**config.mk**
```make
export PLATFORM = asap7
export DESIGN_NAME = tile_sort_sequencer
export DESIGN_NICKNAME = d
export VERILOG_FILES = /design/src/rtl/tile_sort_sequencer.sv
export SDC_FILE = /design/constraint.sdc
export NUM_CORES = 1
export LEC_CHECK = 0
export BUFFER_PORTS_ARGS = -buffer_cell BUFx2_ASAP7_75t_R
export CAP_MARGIN = 0
export CELL_PAD_IN_SITES_DETAIL_PLACEMENT = 0
export CELL_PAD_IN_SITES_GLOBAL_PLACEMENT = 1
export CORE_ASPECT_RATIO = 0.8
export CORE_MARGIN = 1
export CORE_UTILIZATION = 43
export CORNER = WC
export DETAILED_ROUTE_END_ITERATION = 6
export GPL_TIMING_DRIVEN = 0
export PLACE_DENSITY_LB_ADDON = 0.1
export SLEW_MARGIN = 15
export SYNTH_ARGS = -nofsm -noshare
export SYNTH_HDL_FRONTEND = slang
export SYNTH_SLANG_ARGS = --single-unit
```
**constraint.sdc**
```tcl
# times in ps, capacitances in fF
create_clock -name clk -period 590 [get_ports clk]
set_input_delay 59 -clock clk [delete_from_list [all_inputs] [get_ports clk]]
set_output_delay 59 -clock clk [all_outputs]
set_load 5 [all_outputs]
```
**src/rtl/tile_sort_sequencer.sv**
```systemverilog
// Frame-paced bubble-sort controller: one compare/exchange step every FRAMES_PER_STEP
// frame ticks, so the sort animates on screen. All outputs come straight from registers.
module tile_sort_sequencer #(
  parameter int unsigned N_TILES         = 5,
  parameter int unsigned VAL_W           = 4,
  parameter int unsigned FRAMES_PER_STEP = 30
) (
  input  logic                         clk,
  input  logic                         reset,
  input  logic                         frame_tick,
  input  logic                         load,
  input  logic [N_TILES*VAL_W-1:0]     load_data,
  input  logic                         start,
  output logic [N_TILES*VAL_W-1:0]     tile_vals,
  output logic                         busy,
  output logic                         done,
  output logic [$clog2(N_TILES)-1:0]   cmp_idx,
  output logic                         cmp_valid,
  output logic                         swapped,
  output logic [7:0]                   swap_count
);

  localparam int unsigned IdxW = $clog2(N_TILES);
  localparam int unsigned FcW  = (FRAMES_PER_STEP > 1) ? $clog2(FRAMES_PER_STEP) : 1;

  localparam logic [FcW-1:0]  FcLast   = FcW'(FRAMES_PER_STEP - 1);
  localparam logic [IdxW-1:0] LastPass = IdxW'(N_TILES - 2);

  localparam logic [2:0] StIdle    = 3'd0;
  localparam logic [2:0] StWait    = 3'd1;
  localparam logic [2:0] StCompare = 3'd2;
  localparam logic [2:0] StSwap    = 3'd3;
  localparam logic [2:0] StNext    = 3'd4;

  logic [2:0]       state_q, state_d;
  logic [VAL_W-1:0] vals_q [N_TILES];
  logic [VAL_W-1:0] vals_d [N_TILES];
  logic [VAL_W-1:0] load_vals [N_TILES];
  logic [IdxW-1:0]  idx_q, idx_d;
  logic [IdxW-1:0]  pass_q, pass_d;
  logic [FcW-1:0]   fcnt_q, fcnt_d;
  logic             swap_flag_q, swap_flag_d;
  logic [7:0]       swap_cnt_q, swap_cnt_d;
  logic             busy_q, busy_d;
  logic             done_q, done_d;
  logic             swapped_q, swapped_d;

  logic [IdxW-1:0]  idx_nxt;
  logic [VAL_W-1:0] left_val, right_val;
  logic             more_in_pass;

  for (genvar k = 0; k < N_TILES; k++) begin : g_pack
    assign tile_vals[k*VAL_W +: VAL_W] = vals_q[k];
    assign load_vals[k]                = load_data[k*VAL_W +: VAL_W];
  end

  // idx_q never exceeds N_TILES-2, so idx_nxt always addresses a real tile.
  assign idx_nxt      = idx_q + IdxW'(1);
  assign left_val     = vals_q[idx_q];
  assign right_val    = vals_q[idx_nxt];
  assign more_in_pass = (int'(idx_q) + int'(pass_q)) < (int'(N_TILES) - 2);

  always_comb begin
    state_d     = state_q;
    vals_d      = vals_q;
    idx_d       = idx_q;
    pass_d      = pass_q;
    fcnt_d      = fcnt_q;
    swap_flag_d = swap_flag_q;
    swap_cnt_d  = swap_cnt_q;
    busy_d      = busy_q;
    done_d      = done_q;
    swapped_d   = 1'b0;

    case (state_q)
      StIdle: begin
        if (load) begin
          vals_d = load_vals;
          done_d = 1'b0;
        end else if (start) begin
          state_d     = StWait;
          idx_d       = '0;
          pass_d      = '0;
          swap_flag_d = 1'b0;
          fcnt_d      = '0;
          swap_cnt_d  = '0;
          done_d      = 1'b0;
          busy_d      = 1'b1;
        end
      end

      StWait: begin
        if (frame_tick) begin
          if (fcnt_q == FcLast) begin
            fcnt_d  = '0;
            state_d = StCompare;
          end else begin
            fcnt_d = fcnt_q + FcW'(1);
          end
        end
      end

      StCompare: begin
        // Strict compare keeps equal tiles in order.
        if (left_val > right_val) begin
          state_d   = StSwap;
          swapped_d = 1'b1;
        end else begin
          state_d = StNext;
        end
      end

      StSwap: begin
        vals_d[idx_q]   = right_val;
        vals_d[idx_nxt] = left_val;
        swap_flag_d     = 1'b1;
        if (swap_cnt_q != 8'hFF) begin
          swap_cnt_d = swap_cnt_q + 8'd1;
        end
        state_d = StNext;
      end

      StNext: begin
        if (more_in_pass) begin
          idx_d   = idx_nxt;
          state_d = StWait;
        end else if (!swap_flag_q || (pass_q == LastPass)) begin
          idx_d   = '0;
          state_d = StIdle;
          done_d  = 1'b1;
          busy_d  = 1'b0;
        end else begin
          pass_d      = pass_q + IdxW'(1);
          idx_d       = '0;
          swap_flag_d = 1'b0;
          state_d     = StWait;
        end
      end

      default: begin
        state_d = StIdle;
        busy_d  = 1'b0;
        idx_d   = '0;
      end
    endcase
  end

  always_ff @(posedge clk) begin
    if (reset) begin
      state_q     <= StIdle;
      vals_q      <= '{default: '0};
      idx_q       <= '0;
      pass_q      <= '0;
      fcnt_q      <= '0;
      swap_flag_q <= 1'b0;
      swap_cnt_q  <= '0;
      busy_q      <= 1'b0;
      done_q      <= 1'b0;
      swapped_q   <= 1'b0;
    end else begin
      state_q     <= state_d;
      vals_q      <= vals_d;
      idx_q       <= idx_d;
      pass_q      <= pass_d;
      fcnt_q      <= fcnt_d;
      swap_flag_q <= swap_flag_d;
      swap_cnt_q  <= swap_cnt_d;
      busy_q      <= busy_d;
      done_q      <= done_d;
      swapped_q   <= swapped_d;
    end
  end

  assign busy       = busy_q;
  assign cmp_valid  = busy_q;
  assign done       = done_q;
  assign cmp_idx    = idx_q;
  assign swapped    = swapped_q;
  assign swap_count = swap_cnt_q;

endmodule

```
==> results.txt, run 1 <==
Cell-by-cell trace of the critical path -> AND3x1 -> BUFx6f -> OA21x2 -> AO221x1 -> BUFx6f -> OR5x1 -> NAND2x1 -> OA211x2 -> BUFx6f
Die H -> 10.8 um
DRC viols -> 0
CP arrival -> 580 ps
Sw Share -> 34.1%
Port Buffers -> 57
Layout Skew -> 6.43 ps
Placed Area -> 47.8 um2
Setup crit end kind -> flip-flop
Num CTS Buffers -> 5
Core ar. -> 94.7 um2
Power share of the clock group -> 22.4%
Die W -> 13.0 um
H-tree levels -> 2
Final min period -> 512 ps
Reg2reg path depth -> 9
DIE AREA -> 141 um2
Tightest Pin Transition -> 126 ps
Yosys Warn Count -> 1
Seq/Total Area, Yosys -> 31.4%
Remaining antenna violation count after routing -> 0
TritonCTS sink count -> 45
Average footprint of a synthesized cell -> 0.116 um2
Vias -> 3,529
CP Max Fanout -> 8
Peak VDD IR -> 1.87 mV
Cts hold-fix bufs -> 0
Startpoint Class -> flip-flop
Delay-heaviest family, CP -> simple AND/OR/NAND/NOR gates
Power per cell area -> 3740 mW/mm2
Worst-skew pair later-pin latency -> 85 ps
# rows -> 32
Max_cap viols -> 0
Crit Path Category -> reg2reg
Sequential power share -> 45.6%
Unrepaired setup endpoints after global routing -> false
CTS root buffer -> BUFx4
Ys flop type -> DFFHQNx1
Commonest cells after routing, fill and taps aside -> BUFx2 (80), INVx1 (47), DFFHQNx1 (45)
CP most frequent cell -> BUFx6f
Final instance area -> 48.6 um2
Fmax -> 1950 MHz
Yosys reg bits -> 45
NetSw -> 0.0620 mW
Inserted Diodes -> 0
Design Power -> 0.182 mW
Aggregate negative setup slack -> 0 ps
Detailed Place HPWL -> 780 um
Final #Nets -> 448
Vias in the first global route -> 3,222
Largest net degree at the start of global routing -> 14
Mapped Cells -> 359
Avg WL per Cell -> 2.10 um
CTS Buffer Depth -> 2
Crit path largest cell delay -> 118 ps
Via-to-Cell Ratio -> 7.23
Slew headroom -> 60.5%
Combinational Power Share -> 32.0%
Share of cells above drive strength 1 -> 37.7%
Hold WC Path Type -> in2reg
Final Wtd Congestion -> 0.571
Crit path max-delay cell type -> DFFHQNx1
Most common cell after layout, fill and taps aside -> BUFx2
Status -> finished, final reports clean
Total GRT Usage -> 9.27%
Grt total ovfl -> 0
Final Setup Violations -> 0
Crit path buf inv count -> 3
Post_cts resized -> 0
Worst hold margin -> 16.1 ps
Layout area overhead -> 16.3%
Drt initial violations -> 86
CTS tree -> done
First-pass GRT wire length -> 1610 um
P_leak -> 633 nW
Hold path depth -> 2
Cell area after synthesis -> 41.8 um2
Initial core utilization -> 44.1%
Post-CTS setup buffers -> 0
Clock transition at the registers of the reported paths -> 40 ps
Worst path required time -> 658 ps
IO Pins -> 60
Slew Limit Fails -> 0
Final Hold Viols -> 0
P_int -> 0.119 mW
Drt first pass iters -> 4
CP Depth -> 9
Post-synth net total -> 384
Distinct cells, synth -> 31
Post-route clock period utilization -> 86.8%
Async S/R FF share, synth -> 0%
Post-Route WL -> 1020 um
-- cells by family after synthesis --
logic type      Yosys count  synth area share (%)
xor+xnor                  4                  1.57
compound gates          105                  28.7
buf+inv                  73                  10.0
flops                    45                  31.4
simple gates            131                  28.2
other cells               1                 0.105
-- path summary, 6_finish.rpt --
kind / from / end / slack, ps
setup / recovery: state_q[0] / swap_count[4] / 78
hold / removal: reset / pass_q[2] / 16
setup reg to reg: state_q[0] / swap_count[4] / 78
hold reg to reg: pass_q[2] / pass_q[2] / 94
-- synthesized netlist by cell type (11+ instances only) --
master     n  area (um2)
OA211x2   22        2.57
OR3x1     14        1.22
AO21x1    22        1.92
NAND2x1   43        3.76
AO221x1   11        1.60
NOR2x1    19        1.66
OA21x2    24        2.45
BUFx2     22        1.60
INVx1     47        2.06
DFFHQNx1  45        13.1
AND3x1    22        1.92
AND2x2    14        1.22
-- power by group through the flow --
stage	clock network (mW)	logic, mW	registers (mW)
detailed placement	0	0.0580	0.0859
CTS	0.0413	0.0582	0.0829
floorplan	0	0.0464	0.0849
finish	0.0406	0.0582	0.0830
global placement	0	0.0579	0.0859
global route	0.0437	0.0612	0.0833
-- flip-flops by register name (all words and copies together), names as in the netlist --
register,cells
tile_vals,20
swap_count,8
fcnt_q,5
pass_q,3
state_q,3
cmp_idx,2
busy,1
done,1
swap_flag_q,1
swapped,1
-- through the flow --
step	std cells	util (%)	setup slack (ps)
after CTS	488	51.3	79.6
after global routing	488	51.3	65.3
after detailed placement	480	50.4	82.0
after floorplan	359	-	104
after global placement	480	50.4	81.9
final	488	51.3	77.9
-- layer usage --
layer | GRT usage (%) | wire length (um)
M7 | 0 | 0
M6 | 0 | 0
M5 | 2.20 | 33
M4 | 3.16 | 113
M3 | 15.5 | 421
M2 | 24.6 | 456
-- worst register-to-register path, stage delays in order, from the launching register on --
cell	delay, ps
DFFHQNx1	118
AND3x1	47
BUFx6f	32
OA21x2	40
AO221x1	57
BUFx6f	34
OR5x1	83
NAND2x1	20
OA211x2	44
BUFx6f	23
-- cell type report --
class	instances	area, um2
Fill cell	560	46.2
Multi-Input combinational cell	240	24.4
Sequential cell	45	13.1
Timing Repair Buffer	57	4.16
Buffer	26	2.13
Inverter	47	2.06
Tap cell	64	1.87
Clock buffer	7	0.700
Clock inverter	1	0.0729
Tie cell	1	0.0437
(Power assumes the default switching activity.)
==> inputs of run 2 (changes only) <==
--- a/config.mk
+++ b/config.mk
@@ -14,7 +14,6 @@
 export CORE_UTILIZATION = 43
 export CORNER = WC
 export DETAILED_ROUTE_END_ITERATION = 6
-export GPL_TIMING_DRIVEN = 0
 export PLACE_DENSITY_LB_ADDON = 0.1
 export SLEW_MARGIN = 15
 export SYNTH_ARGS = -nofsm -noshare
==> run 2 against run 1 <==
Against the previous run:
- register-to-register slack better by 6 ps
- critical path type unchanged
- final area is 2.1% lower
- sequential share of layout area grew 0.60 points
- maximum frequency rose by 1.3%
- cell count shrank 2.9%
- sequential power is essentially flat
- global-route usage fell by 0.90 points
==> results.txt, run 2 (synthesis gave the netlist of run 1 again) <==
Vias -> 3,416
Tightest Pin Transition -> 156 ps
Fmax -> 1980 MHz
Most common cell after layout, fill and taps aside -> BUFx2
Final Wtd Congestion -> 0.565
Crit Path Category -> reg2reg
Grt total ovfl -> 0
Vias in the first global route -> 3,008
Post_cts resized -> 0
Fin cells -> 474
Hold_sp -> reset
IO Pins -> 60
First-pass GRT wire length -> 1480 um
Unrepaired setup endpoints after global routing -> false
Aggregate negative setup slack -> 0 ps
Detailed Place HPWL -> 732 um
FILL cells -> 564
Wire length on M3 -> 385 um
Via-to-Cell Ratio -> 7.21
CTS root buffer -> BUFx4
RR Endpoint -> swap_count[4]
Slew Limit Fails -> 0
Die H -> 10.8 um
Inserted Diodes -> 0
P_leak -> 611 nW
DP Cell Count -> 466
DIE AREA -> 141 um2
Core ar. -> 94.7 um2
Power per cell area -> 3860 mW/mm2
CP Max Fanout -> 10
Max reg flops -> 20
Post-route clock period utilization -> 85.7%
Commonest cells after routing, fill and taps aside -> BUFx2 (68), INVx1 (47), DFFHQNx1 (44)
Final #Nets -> 434
Drt first pass iters -> 4
Largest net degree at the start of global routing -> 22
Worst path required time -> 654 ps
Drt initial violations -> 107
Layout Utilization -> 50.2%
DRC viols -> 0
Max_cap viols -> 0
Port Buffers -> 58
H-tree levels -> 2
Startpoint Class -> flip-flop
CTS tree -> done
Clock transition at the registers of the reported paths -> 43 ps
Remaining antenna violation count after routing -> 0
FF/Latch Area -> 13.1 um2
Layout Skew -> 7.07 ps
CTS Buffer Depth -> 2
Share of cells above drive strength 1 -> 35.9%
Initial core utilization -> 44.1%
Final Hold Viols -> 0
Worst-skew pair later-pin latency -> 86 ps
Area of the multi-input gates -> 24.4 um2
R2R Setup Slk -> 84 ps
Hold WC Path Type -> in2reg
# rows -> 32
Final min period -> 506 ps
M4 routed WL -> 100 um
Reg2reg path depth -> 6
Post-CTS setup buffers -> 0
R2r startpoint -> state_q[2]
Cts hold-fix bufs -> 0
Total GRT Usage -> 8.37%
Peak VDD IR -> 2.08 mV
M2 Wirelength -> 442 um
Post-Route WL -> 960 um
Slew headroom -> 51.2%
Num CTS Buffers -> 5
Hold EP -> tile_vals[16]
Layout area overhead -> 13.9%
Die W -> 13.0 um
Status -> finished, final reports clean
Final Setup Violations -> 0
TritonCTS sink count -> 45
CP arrival -> 570 ps
Setup crit end kind -> flip-flop
Hold path depth -> 2
Avg WL per Cell -> 2.03 um
[run 2: changes by cell type in the layout (fill, tap and decap cells not counted), sizes merged]
cell  change
BUF      -14
[run 2: worst max-delay path by stage]
stage                     from            end  slack [ps]  cells after the start
floorplan           state_q[0]  swap_count[4]         104                      9
CTS                 state_q[2]  swap_count[4]          89                      6
global placement    state_q[2]  swap_count[4]          98                      6
global route        state_q[2]  swap_count[4]          73                      6
finish              state_q[2]  swap_count[4]          84                      6
detailed placement  state_q[2]  swap_count[4]          95                      6
[run 2: layer usage]
metal	track usage, %	share of wire [%]	vias up
M1	-	-	1342
M4	3.02	10	38
M7	0	0	-
M2	22.3	46	1834
M5	2.26	3.2	0
M3	13.6	40	202
M6	0	0	0
[run 2: power breakdown]
| part | internal [mW] | switching (mW) | leakage (nW) | total [mW] |
|---|---|---|---|---|
| Sequential | 0.0773 | 0.00547 | 119 | 0.0829 |
| Combinational | 0.0230 | 0.0313 | 476 | 0.0548 |
| Clock | 0.0209 | 0.0248 | 16.1 | 0.0457 |
| Total | 0.121 | 0.0616 | 611 | 0.183 |
[run 2: layout make-up]
class	instances	area share, %
well taps	64	3.93
clock inverters	1	0.215
clock buffers	7	1.75
inverters	47	4.32
flip-flops and latches	45	27.6
multi-input cells	240	51.3
repair buffers	69	10.7
tie cells	1	0.0920
[run 2: per-stage QoR]
step | total power, mW | instance area (um2) | hold slack (ps) | setup slack (ps)
final | 0.183 | 47.5 | 11.9 | 84.4
after CTS | 0.184 | 47.5 | 9.57 | 88.9
after global placement | 0.140 | 46.6 | 92.1 | 97.8
after global routing | 0.189 | 47.5 | 9.70 | 73.3
after floorplan | 0.131 | 41.8 | 88.7 | 104
after detailed placement | 0.140 | 46.6 | 93.9 | 95.1
[run 2: worst max-delay path, stage by stage (launching register included)]
cell and delay [ps]:
DFFHQNx1 125, AND3x1 68, OA21x2 54, AO221x1 83
OR5x1 90, NAND2x1 20, OA211x2 41
==> inputs of run 3 (changes only) <==
--- a/config.mk
+++ b/config.mk
@@ -5,7 +5,7 @@
 export SDC_FILE = /design/constraint.sdc
 export NUM_CORES = 1
 export LEC_CHECK = 0
-export BUFFER_PORTS_ARGS = -buffer_cell BUFx2_ASAP7_75t_R
+export BUFFER_PORTS_ARGS = -buffer_cell BUFx4_ASAP7_75t_R
 export CAP_MARGIN = 0
 export CELL_PAD_IN_SITES_DETAIL_PLACEMENT = 0
 export CELL_PAD_IN_SITES_GLOBAL_PLACEMENT = 1
==> constraint.sdc (replaced) <==
# times in ps, capacitances in fF
create_clock -name clk -period 590 [get_ports clk]
set_input_delay 59 -clock clk [delete_from_list [all_inputs] [get_ports clk]]
set_output_delay 59 -clock clk [all_outputs]
set_load 0.5 [all_outputs]
==> run 3 against run 2 <==
Against the previous run:
- clock power is 7.7% lower
- global-route usage increased by 0.30 points
- utilization up 1.3 points
- critical endpoint is now state_q[0]
==> results.txt, run 3 (synthesis gave the netlist of run 1 again) <==
Startpoint Class -> flip-flop
Crit path max-delay cell type -> DFFHQNx1
Critical path endpoint -> state_q[0]
Final Setup Violations -> 0
Final min period -> 542 ps
Peak VDD IR -> 1.83 mV
Commonest cells after routing, fill and taps aside -> BUFx4 (63), INVx1 (47), DFFHQNx1 (44)
Final Wtd Congestion -> 0.566
Fmax -> 1850 MHz
H-tree levels -> 2
Worst-skew pair later-pin latency -> 84 ps
Port Buffers -> 58
TritonCTS sink count -> 45
Cts hold-fix bufs -> 0
Worst path required time -> 656 ps
Tightest Pin Transition -> 201 ps
Post-route clock period utilization -> 91.8%
Fin cells -> 470
Post-CTS setup buffers -> 0
Max_cap viols -> 0
Drt first pass iters -> 3
Placed Area -> 48.0 um2
# rows -> 32
Final instance area -> 48.8 um2
Inserted Diodes -> 0
Setup crit end kind -> flip-flop
Post_cts resized -> 0
R2r startpoint -> cmp_idx[0]
Initial core utilization -> 44.1%
Layout Skew -> 4.79 ps
Largest net degree at the start of global routing -> 31
Vias -> 3,484
CTS Buffer Depth -> 2
Status -> finished, final reports clean
Remaining antenna violation count after routing -> 0
Critical path launch point -> cmp_idx[0]
First-pass GRT wire length -> 1520 um
Num CTS Buffers -> 5
Slew headroom -> 37.0%
CP Max Fanout -> 15
Hold WC Path Type -> in2reg
Vias in the first global route -> 3,146
IO Pins -> 60
Cell-by-cell trace of the critical path -> INVx1 -> OA211x2 -> AO21x1 -> AOI22x1 -> AO221x1 -> AO22x1
Detailed Place HPWL -> 734 um
Final Hold Viols -> 0
Via-to-Cell Ratio -> 7.41
Reg2reg path depth -> 6
Avg WL per Cell -> 2.09 um
Max reg flops -> 20
Drt initial violations -> 106
Core ar. -> 94.7 um2
Layout area overhead -> 16.9%
DRC viols -> 0
Grt total ovfl -> 0
CP arrival -> 608 ps
Total GRT Usage -> 8.67%
Die H -> 10.8 um
Slew Limit Fails -> 0
Unrepaired setup endpoints after global routing -> false
Share of cells above drive strength 1 -> 35.2%
Crit path largest cell delay -> 139 ps
Power per cell area -> 3610 mW/mm2
R2R Setup Slk -> 48 ps
RR Endpoint -> state_q[0]
DIE AREA -> 141 um2
Post-Route WL -> 980 um
CTS root buffer -> BUFx4
Clock transition at the registers of the reported paths -> 40 ps
Most common cell after layout, fill and taps aside -> BUFx4
Layout Utilization -> 51.5%
Final #Nets -> 431
P_leak -> 671 nW
CTS tree -> done
Die W -> 13.0 um
Crit Path Category -> reg2reg
DP Cell Count -> 463
Aggregate negative setup slack -> 0 ps
-- run 3: cell types whose count changed in the layout (fill, tap and decap cells not counted), sizes merged --
cell / before / now
BUF: 76 / 72
-- run 3: final cells by class --
cell class,instances,area (um2)
Clock inverter,1,0.0729
Tie cell,1,0.0437
Sequential cell,45,13.1
Clock buffer,6,0.714
Fill cell,533,45.9
Multi-Input combinational cell,240,24.4
Inverter,47,2.06
Tap cell,64,1.87
Timing Repair Buffer,66,6.52
-- run 3: how the worst min path moves through the flow --
stage | from | slack [ps] | depth (start not counted) | endpoint
6_report | reset | 8 | 2 | pass_q[2]
5_1_grt | reset | 5 | 2 | swap_flag_q
4_1_cts | reset | 5 | 2 | pass_q[2]
3_5_place_dp | pass_q[2] | 92 | 1 | pass_q[2]
3_3_place_gp | pass_q[2] | 92 | 1 | pass_q[2]
2_1_floorplan | pass_q[2] | 89 | 1 | pass_q[2]
-- run 3: where the power goes --
group          leakage [nW]  internal [mW]  total, mW  switching, mW
Sequential              119         0.0773     0.0829        0.00549
Clock                  13.6         0.0182     0.0422         0.0240
Combinational           539         0.0264     0.0509         0.0239
-- run 3: metal layers --
layer / up-vias / track usage (%) / wire length (um)
M7: - / 0 / 0
M4: 37 / 3.02 / 102
M2: 1887 / 22.7 / 435
M3: 226 / 14.6 / 414
M1: 1334 / - / -
M5: 0 / 2.14 / 27
M6: 0 / 0 / 0
-- run 3: worst max-delay path, delay by kind of cell (launching register included) --
kind,cells,cell delay (ps)
AO/OA/AOI/OAI,5,269
buffers and inverters,1,112
flip-flops,1,139
-- run 3: through the flow --
step | power, mW | hold slack [ps] | worst slack (ps)
floorplan | 0.124 | 88.7 | 104
global route | 0.182 | 4.69 | 31.6
CTS | 0.177 | 5.46 | 53.1
finish | 0.176 | 7.58 | 48.2
global placement | 0.137 | 92.3 | 68.2
detailed placement | 0.137 | 92.4 | 56.3
